===== src/rtl/hs_rr_arbiter.sv =====
`default_nettype none
// ==========================================================================
// hs_rr_arbiter : packet-locked round-robin arbiter onto one valid/ready link
// Revision      : 1.0
// ==========================================================================
module hs_rr_arbiter #(
  parameter int NUM_REQ = 4,
  parameter int DATA_W  = 8,
  parameter int IDX_W   = 2
) (
  input  logic                      aclk,
  input  logic                      rstn,
  input  logic [NUM_REQ-1:0]        req_valid,
  input  logic [NUM_REQ*DATA_W-1:0] req_data,
  input  logic [NUM_REQ-1:0]        req_last,
  output logic [NUM_REQ-1:0]        req_ready,
  output logic                      out_valid,
  output logic [DATA_W-1:0]         out_data,
  output logic                      out_last,
  input  logic                      out_ready,
  output logic [IDX_W-1:0]          grant_idx,
  output logic                      busy,
  output logic [7:0]                pkt_cnt
);

  localparam logic [IDX_W:0] NREQ = (IDX_W+1)'(NUM_REQ);

  typedef enum logic [0:0] {
    IDLE  = 1'b0,
    GRANT = 1'b1
  } state_t;

  state_t           state;
  logic [IDX_W-1:0] rr_ptr;
  logic [IDX_W-1:0] sel_idx;
  logic             sel_found;
  logic [IDX_W:0]   cand;
  logic [IDX_W:0]   ptr_inc;
  logic [IDX_W-1:0] next_ptr;
  logic             pkt_done;

  logic [DATA_W-1:0] lane_data [NUM_REQ];

  for (genvar i = 0; i < NUM_REQ; i++) begin : g_lane
    assign lane_data[i] = req_data[i*DATA_W +: DATA_W];
  end

  // First valid requester at or after rr_ptr, wrapping modulo NUM_REQ.
  always_comb begin
    sel_found = 1'b0;
    sel_idx   = rr_ptr;
    cand      = '0;
    for (int k = 0; k < NUM_REQ; k++) begin
      cand = {1'b0, rr_ptr} + (IDX_W+1)'(k);
      if (cand >= NREQ) begin
        cand = cand - NREQ;
      end
      if (!sel_found && req_valid[cand[IDX_W-1:0]]) begin
        sel_found = 1'b1;
        sel_idx   = cand[IDX_W-1:0];
      end
    end
  end

  always_comb begin
    ptr_inc  = {1'b0, grant_idx} + {{IDX_W{1'b0}}, 1'b1};
    next_ptr = (ptr_inc == NREQ) ? '0 : ptr_inc[IDX_W-1:0];
  end

  // Data path is a pure pass-through of the owner; nothing is buffered.
  always_comb begin
    out_valid = 1'b0;
    out_data  = '0;
    out_last  = 1'b0;
    req_ready = '0;
    if (state == GRANT) begin
      out_valid            = req_valid[grant_idx];
      out_data             = lane_data[grant_idx];
      out_last             = req_last[grant_idx];
      req_ready[grant_idx] = out_ready;
    end
  end

  assign busy     = (state == GRANT);
  assign pkt_done = out_valid && out_ready && out_last;

  always_ff @(posedge aclk) begin
    if (!rstn) begin
      state     <= IDLE;
      rr_ptr    <= '0;
      grant_idx <= '0;
      pkt_cnt   <= '0;
    end else begin
      case (state)
        IDLE: begin
          if (sel_found) begin
            grant_idx <= sel_idx;
            state     <= GRANT;
          end
        end
        GRANT: begin
          if (pkt_done) begin
            state   <= IDLE;
            rr_ptr  <= next_ptr;
            pkt_cnt <= pkt_cnt + 8'd1;
          end
        end
        default: state <= IDLE;
      endcase
    end
  end

endmodule
`default_nettype wire


===== config.mk =====
export PLATFORM = ihp-sg13g2
export DESIGN_NAME = hs_rr_arbiter
export DESIGN_NICKNAME = d
export VERILOG_FILES = /design/src/rtl/hs_rr_arbiter.sv
export SDC_FILE = /design/constraint.sdc
export NUM_CORES = 1
export LEC_CHECK = 0
export BUFFER_PORTS_ARGS = -buffer_cell sg13g2_buf_2
export CAP_MARGIN = 40
export CORE_MARGIN = 25
export CORE_UTILIZATION = 50
export DETAILED_ROUTE_END_ITERATION = 8
export MAX_ROUTING_LAYER = Metal4
export PLACE_DENSITY = 0.89
export SYNTH_ARGS = -nofsm -noshare
export SYNTH_HDL_FRONTEND = slang
export SYNTH_SLANG_ARGS = --single-unit

===== constraint.sdc =====
create_clock -name aclk -period 3.6 [get_ports aclk]
set_input_delay 0.72 -clock aclk [delete_from_list [all_inputs] [get_ports aclk]]
set_output_delay 0.72 -clock aclk [all_outputs]
set_load 0.02 [all_outputs]

==> metrics, run 1 <==
CTS buffer count=3; synthesized area per cell=about 17 µm²; Die H=112.5 µm; final WL=around 5600 µm; Final Non-Filler Cells=approximately 200; Setup-failing EPs final=0; DRC viols=0; worst-path cell chain=buf_2, mux4_1, and2_1, buf_2; Tightest Hold Check Type=flip-flop to flip-flop; antenna-violating nets left=0; slowest cell delay on critical path=about 0.24 ns; Initial Util=52.08%; sequential share of the synthesized area=roughly a third; Area Overhead vs Synth=33.30%; Die ar.=0.01265 mm²; slew of the pin with the lowest slew margin=0.3625 ns; Max Clk Rate=505.0 MHz; Max VDD drop=approximately 0.0017 V; vias in the first global route=1073; outcome=finished, final reports clean; clock tree buffer depth=2; WP data arrival=roughly 1.3 ns; Pwr per Cell Area=132.0 mW/mm²; share of layout cells above drive strength 1=35.71%; clk slew on worst S/H paths=about 0.070 ns; Pleak=87.05 nW; first-pass GRT wire length=roughly 8400 µm; total number of vias=roughly 1100; 1st-pass router iterations=4; Final Max Tran Viols=0; DP Cell Count=~190; antenna diode count=0; family with the most delay on the worst path=multiplexers; critical setup path kind=input port to output port; NumNets Final=between 200 and 250; MaxCap Viol Count=0; initial antenna violation count=0; dominant synthesized flop cell=dfrbpq_1; final hold slack=0.3791 ns; CP startpoint kind=input port; RD Place Congestion=around 0.78; synth cell count leaders=21 x and2_1, 13 x dfrbpq_1, 10 x mux4_1; Well Taps=0; Die Wd=approximately 110 µm; area of the mapped netlist=between 0.0015 and 0.002 mm²; cell mode on critical path=buf_2; Final Cycle Share=about 55%; Hold Vio Cnt, Final=0; fillers=189; crit path max-delay cell type=mux4_1; cell type with the largest total area after synthesis=dfrbpq_1; setup TNS=0 ns; CP endpoint kind=output port; CTS hold repair buffers=0; DR WL/cell=between 20 and 30 µm; Clock Latency Late Sink=roughly 0.17 ns; most frequent cell after synthesis=and2_1; CP required=approximately 2.9 ns; postcts setup bufs=0; unrepaired setup endpoints after global routing=false; Reg area=~640 µm²; Ys Warns=1; Synth Register Bits=13; clk sink count=13; CTS tree=built; Core Region=around 0.0037 mm²; Yosys cell types=24; HPWL after DPL=roughly 5000 µm; PortBufs=67; largest net degree at the start of global routing=9; max-fanout violation count=0; PostCTS Resize Cnt=0; Initial DRC Count=around 100; min cycle time layout=approximately 2.0 ns; Site Rows=16; Root Driver=buf_2; Multi-input gate area=~0.0012 mm²; CTS HTree Levels=1; GRT Resource Usage Total=8.565%; Synth top area share=between 30% and 40%; worst path buffer plus inverter count=2; Syn Inst Count=about 110; Worst Clk Skew=~0.0014 ns; top post-synthesis cells by area=dfrbpq_1 33%, mux4_1 20%, and2_1 9.8%; Via density=around 5.7; Congestion Overflow GR=0; Slew Limit Headroom=a little under nine tenths; IO Pins=roughly 70; CP max FO=8
logic make-up after synthesis:
logic type                synth area share, %
xor gates and xnor gates                6.698
other                                  0.3721
AOI/OAI and AO/OA                       7.163
and+or+nand+nor                         25.21
buffers and inverters                   7.442
DFF                                     32.65
muxes                                   20.47
per-layer routing:
layer / vias up / GRT usage [%] / wire length [µm]
Metal1: 571 / - / -
Metal2: 516 / 18.82 / 3483
Metal3: 32 / 7.190 / 1977
Metal4: 0 / 0.1139 / 136
Metal5: - / - / 0
flip-flops by register name, indices dropped and copies added, names as in the netlist:
| signal | cells |
|---|---|
| busy | 1 |
| grant_idx | 2 |
| pkt_cnt | 8 |
| rr_ptr | 2 |
path summary, 6_finish.rpt:
check | depth (start not counted) | slack (ns) | from | to
setup / recovery | 4 | 1.62 | req_valid[3] | out_valid
hold / removal | 2 | 0.38 | pkt_cnt[7] | pkt_cnt[7]
setup reg to reg | 6 | 1.97 | grant_idx[1] | pkt_cnt[7]
hold reg to reg | 2 | 0.38 | pkt_cnt[7] | pkt_cnt[7]
worst reg2reg max path, stage delays in order (launching register included):
cell and delay, ns:
dfrbpq_1 0.26, buf_1 0.28, mux4_1 0.26, nand4_1 0.34
nor2_1 0.14, xor2_1 0.13, and2_1 0.10
cells in the final DEF (no fill, tap or decap), drive strengths merged, types with 3 or more instances in the layout:
| cell type | count |
|---|---|
| a21oi | 5 |
| and2 | 21 |
| buf | 77 |
| dfrbpq | 13 |
| inv | 4 |
| mux4 | 10 |
| nand2 | 7 |
| nand2b | 3 |
| nand3 | 3 |
| nand4 | 4 |
| nor2 | 7 |
| nor2b | 3 |
| nor3 | 4 |
| o21ai | 6 |
| tiehi | 13 |
| xnor2 | 8 |
where the power goes:
group	internal (W)	switching [W]
logic	0.0000509	0.0000429
clock network	0.0000176	0.0000294
registers	0.000198	0.00000423
total	0.000267	0.0000765
stage by stage:
step | worst slack, ns | area (µm²) | utilization (%) | total power (W)
after floorplan | 1.845 | 2038 | - | 0.0002684
after global placement | 1.660 | 2567 | 68.56 | 0.0002961
after detailed placement | 1.631 | 2567 | 68.56 | 0.0002998
after CTS | 1.628 | 2600 | 69.43 | 0.0003441
after global routing | 1.539 | 2600 | 69.43 | 0.0003552
final | 1.620 | 2600 | 69.43 | 0.0003432
area by class of cell:
class | count | area share (%)
multi-input combinational | 89 | 44.66
timing repair buffer | 74 | 25.33
sequential | 13 | 24.49
tie | 13 | 3.629
clock buffer | 3 | 1.047
inverter | 3 | 0.6281
clock inverter | 1 | 0.2094
Power figures use the tool's default switching activity.
==> run 2: changes to the inputs <==
--- a/config.mk
+++ b/config.mk
@@ -8,10 +8,10 @@
 export BUFFER_PORTS_ARGS = -buffer_cell sg13g2_buf_2
 export CAP_MARGIN = 40
 export CORE_MARGIN = 25
-export CORE_UTILIZATION = 50
+export CORE_UTILIZATION = 47
 export DETAILED_ROUTE_END_ITERATION = 8
 export MAX_ROUTING_LAYER = Metal4
-export PLACE_DENSITY = 0.89
+export PLACE_DENSITY = 0.84
 export SYNTH_ARGS = -nofsm -noshare
 export SYNTH_HDL_FRONTEND = slang
 export SYNTH_SLANG_ARGS = --single-unit
==> constraint.sdc (replaced) <==
create_clock -name aclk -period 1.85 [get_ports aclk]
set_input_delay 0.37 -clock aclk [delete_from_list [all_inputs] [get_ports aclk]]
set_output_delay 0.37 -clock aclk [all_outputs]
set_load 0.02 [all_outputs]
==> run 2 against run 1 <==
Clock power rose by 95%. Final cell count rose by 0.51%. Worst hold slack got worse by 0.012 ns. Largest power group unchanged. Wire length fell by 3.1%. Utilization fell by 1.9 points. Sequential power rose by 95%. First-iteration DRC count fell by 7.8%. Non-clock buffer count rose by 1. Critical path type is now flip-flop to output port. Count of clock-buffer cells in the layout did not move.
==> metrics, run 2 (synthesis gave the netlist of run 1 again) <==
outcome=finished, final reports clean; most frequent cells in the layout=70 x buf_2, 21 x and2_1, 13 x dfrbpq_1, 13 x tiehi, 10 x mux4_1; Seq pwr share=58.8% (-0.2 points); sw power=0.0001483 W (+94%); Core Region=0.003861 mm² (+3.1%); largest registers=pkt_cnt x8, grant_idx x2, rr_ptr x2; Reg area=636.9 µm² (unchanged); Root Driver=buf_2; DRC viols=0 (unchanged); CTS tree=built; initial antenna violation count=0 (unchanged); IO Pins=68 (unchanged); sw frac=22.22% (-0.072 points); CP required=1.48 ns (-1.40 ns); Die H=114.4 µm (+1.7%); PostCTS Resize Cnt=0 (unchanged); share of layout cells above drive strength 1=35.53% (-0.18 points); Pwr per Cell Area=255.9 mW/mm² (+94%); Area Overhead vs Synth=33.67%; Hold Vio Cnt, Final=0 (unchanged); Well Taps=0 (unchanged); max-fanout violation count=0 (unchanged); Tightest Hold Check Type=flip-flop to flip-flop; Clock Latency Late Sink=0.18 ns (about the same); CP endpoint kind=output port; RD Place Congestion=0.7307 (-6.4%); Initial Util=50.52% (-1.6 points); Setup-failing EPs final=0 (unchanged); final WL=5423 µm (-3.1%); most common cell after layout, fill and taps aside=buf_2; CTS hold repair buffers=0 (unchanged); Congestion Overflow GR=0 (unchanged); Final Power=0.0006671 W (+94%); min cycle time layout=1.549 ns; antenna diode count=0 (unchanged); setup TNS=0 ns (unchanged); Site Rows=16 (unchanged); WL Metal4=143 µm (+5.1%); NumNets Final=241 (+0.42%); WP data arrival=1.18 ns (-0.08 ns); DR WL/cell=27.53 µm (-3.6%); clk sink count=13 (unchanged); CP startpoint kind=flip-flop; Via density=5.518 (-3.4%); CP max FO=8 (unchanged); HPWL after DPL=4824 µm (-2.1%); clock tree buffer depth=2 (unchanged); Slew Limit Headroom=87.83% (+2.3 points); CTS HTree Levels=1 (unchanged); Area after DPL=0.002575 mm² (+0.28%); max reg flops=8 (unchanged); fillers=201 (+6.3%); 1st-pass router iterations=4 (unchanged); Die Wd=114.4 µm (+1.7%); Initial DRC Count=94 (-7.8%); antenna-violating nets left=0 (unchanged); vias in the first global route=1121 (+4.5%); Pleak=93.48 nW (+7.4%); Multi-input gate area=0.001161 mm² (unchanged); Max VDD drop=0.001571 V (-7.9%); Int Power=0.0005188 W (+95%); Worst Clk Skew=0.01214 ns (+0.01077 ns); Final Max Tran Viols=0 (unchanged); post-route cell area=0.002607 mm² (+0.28%); WL Metal2=3267 µm (-6.2%); largest net degree at the start of global routing=9 (unchanged); critical setup path kind=flip-flop to output port; Max Clk Rate=between 600 and 700 MHz; slew of the pin with the lowest slew margin=0.3051 ns (-0.05746 ns); postcts setup bufs=0 (unchanged); Die ar.=0.01309 mm² (+3.5%); Clk network pwr share=13.8% (about the same); Comb power frac=27.4% (about the same); Metal3 wire len=2012 µm (+1.8%); clk slew on worst S/H paths=0.08 ns (about the same); Final Cycle Share=a little over four fifths; GRT Resource Usage Total=7.826% (-0.74 points); PortBufs=67 (unchanged); unrepaired setup endpoints after global routing=false; Reg with most FFs=pkt_cnt; total number of vias=1087 (-2.9%); MaxCap Viol Count=0 (unchanged); CTS buffer count=3 (unchanged); first-pass GRT wire length=7948 µm (-5.2%)
-- run 2: cell types whose count changed in the layout (fill, tap and decap cells not counted), sizes merged --
cell,change
buf,+1
-- run 2: per-stage QoR --
step	setup WS, ns	instances	hold slack (ns)	utilization (%)
after floorplan	0.4541	126	0.3619	-
after global placement	0.4842	193	0.3364	66.68
after detailed placement	0.4534	193	0.3499	66.68
after CTS	0.2918	197	0.3735	67.53
after global routing	0.2261	197	0.3780	67.53
final	0.3005	197	0.3669	67.53
-- run 2: cell type report --
type / count / area share [%]
Timing Repair Buffer: 75 / 25.54
Sequential cell: 13 / 24.43
Clock buffer: 3 / 1.044
Tie cell: 13 / 3.619
Multi-Input combinational cell: 89 / 44.54
Inverter: 3 / 0.6263
Clock inverter: 1 / 0.2088
-- run 2: per-layer routing --
layer	vias to the layer above	global-route usage, %	share of wire, %
Metal2	485	16.80	60
Metal5	-	-	0
Metal4	0	0	2.6
Metal3	28	6.947	37
Metal1	574	-	-
-- run 2: power groups by stage --
stage / Clock (W) / Combinational (W) / Sequential [W]
after floorplan: 0 / 0.000119 / 0.000403
after global placement: 0 / 0.000176 / 0.000401
after detailed placement: 0 / 0.000182 / 0.000401
after CTS: 0.0000947 / 0.000182 / 0.000392
after global routing: 0.000106 / 0.000198 / 0.000392
final: 0.0000919 / 0.000183 / 0.000393
-- run 2: final timing paths --
check        slack [ns]           to          from  cells past startpoint
max reg2reg        0.42   pkt_cnt[3]  grant_idx[1]                      6
min                0.37   pkt_cnt[7]    pkt_cnt[7]                      2
max                0.30  out_data[3]  grant_idx[1]                      4
min reg2reg        0.37   pkt_cnt[7]    pkt_cnt[7]                      2
-- run 2: worst max-delay path, cell delays in order (launching register included) --
cell      delay (ns)
dfrbpq_1        0.23
buf_1           0.28
mux4_1          0.31
and2_1          0.08
buf_2           0.10
==> run 3: changes to the inputs <==
==> constraint.sdc (replaced) <==
create_clock -name aclk -period 1.49 [get_ports aclk]
set_input_delay 0.298 -clock aclk [delete_from_list [all_inputs] [get_ports aclk]]
set_output_delay 0.298 -clock aclk [all_outputs]
set_load 0.02 [all_outputs]
==> run 3 against run 2 <==
Final cell count is 0.51% higher. Count of clock-buffer cells in the layout did not move. Final area grew 0.49%. Via count is 3.0% higher. Flip-flop and latch count unchanged.
==> metrics, run 3 (synthesis gave the netlist of run 1 again) <==
Core Region=0.003861 mm² (unchanged); Tightest Hold Check Type=input port to flip-flop; Clk network pwr share=13.6% (-0.2 points); worst path buffer plus inverter count=2 (unchanged); clk sink count=13 (unchanged); CTS tree=built; CTS hold repair buffers=0 (unchanged); family with the most delay on the worst path=buffers and inverters; Die Wd=114.4 µm (unchanged); GRT Resource Usage Total=8.284% (+0.46 points); sw power=0.0001862 W (+26%); max reg flops=8 (unchanged); Clock Latency Late Sink=0.17 ns (about the same); 1st-pass router iterations=4 (unchanged); initial antenna violation count=0 (unchanged); vias in the first global route=1076 (-4.0%); slowest cell delay on critical path=0.28 ns (-0.03 ns); GRT Metal4 Usage=0.1108% (+0.11 points); Hold Vio Cnt, Final=0 (unchanged); Final Max Tran Viols=0 (unchanged); CTS buffer count=3 (unchanged); DRC viols=0 (unchanged); Max VDD drop=0.002958 V (+88%); HPWL after DPL=5070 µm (+5.1%); slew of the pin with the lowest slew margin=0.1839 ns (-0.1212 ns); Slew Limit Headroom=92.67% (+4.8 points); Root Driver=buf_2; final hold slack=0.3109 ns (-0.05605 ns); Metal3 Use GR=7.004% (+0.056 points); DR WL/cell=28.80 µm (+4.6%); Comb power frac=27.5% (about the same); most common cell after layout, fill and taps aside=buf_2; cell mode on critical path=buf_2; worst-path cell chain=buf_2, mux4_1, and2_1, buf_2; grt Metal2 use=18.13% (+1.3 points); CP required=1.19 ns (-0.29 ns); CP endpoint kind=output port; Setup-failing EPs final=0 (unchanged); Final Non-Filler Cells=198 (+0.51%); crit path max-delay cell type=mux4_1; sw frac=22.36% (+0.14 points); antenna-violating nets left=0 (unchanged); PostCTS Resize Cnt=1 (+1); postcts setup bufs=0 (unchanged); Die ar.=0.01309 mm² (unchanged); DP Cell Count=194 (+0.52%); NumNets Final=242 (+0.41%); unrepaired setup endpoints after global routing=false; WP data arrival=1.10 ns (-0.08 ns); most frequent cells in the layout=72 x buf_2, 21 x and2_1, 13 x tiehi, 12 x dfrbpq_1, 10 x mux4_1; Area Overhead vs Synth=34.33%; Seq pwr share=58.9% (about the same); largest registers=pkt_cnt x8, grant_idx x2, rr_ptr x2; critical setup path kind=flip-flop to output port; MaxCap Viol Count=0 (unchanged); first-pass GRT wire length=8236 µm (+3.6%); grt peak-use layer=Metal2; RD Place Congestion=0.7336 (+0.40%); Well Taps=0 (unchanged); IO Pins=68 (unchanged); Int Power=0.0006465 W (+25%); Worst Clk Skew=0.002696 ns (-0.009444 ns); min cycle time layout=around 1.4 ns; fin util=67.86% (+0.33 points); PortBufs=67 (unchanged); Final Cycle Share=94.13%; Initial Util=50.52% (unchanged); CP startpoint kind=flip-flop; Site Rows=16 (unchanged); CTS HTree Levels=1 (unchanged); Max Clk Rate=between 700 and 800 MHz; Congestion Overflow GR=0 (unchanged); final WL=5703 µm (+5.2%); Reg with most FFs=pkt_cnt; largest net degree at the start of global routing=9 (unchanged); outcome=finished, final reports clean; Via density=5.657 (+2.5%); share of layout cells above drive strength 1=36.87% (+1.3 points); max-fanout violation count=0 (unchanged); Pleak=90.27 nW (-3.4%); Initial DRC Count=79 (-16%); clock tree buffer depth=2 (unchanged); antenna diode count=0 (unchanged); CP max FO=6 (-2); setup TNS=0 ns (unchanged); Die H=114.4 µm (unchanged); total number of vias=1120 (+3.0%); clk slew on worst S/H paths=0.07 ns (about the same); Pwr per Cell Area=317.9 mW/mm² (+24%)
[run 3: layer usage]
metal   vias up  wire (µm)
Metal2      523       3491
Metal3       21       2088
Metal4        0        124
Metal1      576          -
Metal5        -          0
[run 3: layout make-up]
type	count	area, µm²
Fill cell	208	1241
Multi-Input combinational cell	89	1161
Timing Repair Buffer	76	676.8
Sequential cell	13	638.7
Tie cell	13	94.35
Clock buffer	3	27.22
Inverter	3	16.33
Clock inverter	1	5.443
[run 3: worst reg2reg max path, stage by stage, from the launching register on]
cell	delay, ns
dfrbpq_1	0.31
mux4_1	0.24
and4_1	0.25
nand4_1	0.16
xnor2_1	0.12
and2_1	0.12
[run 3: power by group through the flow]
stage	sequential, W	combinational [W]	clock (W)
detailed placement	0.000500	0.000227	0
global placement	0.000499	0.000218	0
global route	0.000490	0.000247	0.000130
floorplan	0.000500	0.000148	0
finish	0.000490	0.000229	0.000113
CTS	0.000489	0.000228	0.000117
[run 3: path summary, 6_finish.rpt]
path           startpoint          end  slack, ns  cells past startpoint
max          grant_idx[1]  out_data[2]       0.09                      4
min                  rstn   pkt_cnt[6]       0.31                      2
max reg2reg  grant_idx[0]   pkt_cnt[3]       0.17                      5
min reg2reg    pkt_cnt[6]   pkt_cnt[6]       0.37                      2
[run 3: stage by stage]
stage / total power (W) / cell area [µm²] / worst slack, ns
after floorplan: 0.0006485 / 2038 / 0.1661
after global placement: 0.0007175 / 2584 / 0.1999
after detailed placement: 0.0007267 / 2584 / 0.1326
after CTS: 0.0008341 / 2618 / 0.01816
after global routing: 0.0008674 / 2620 / 0.02625
final: 0.0008328 / 2620 / 0.08746
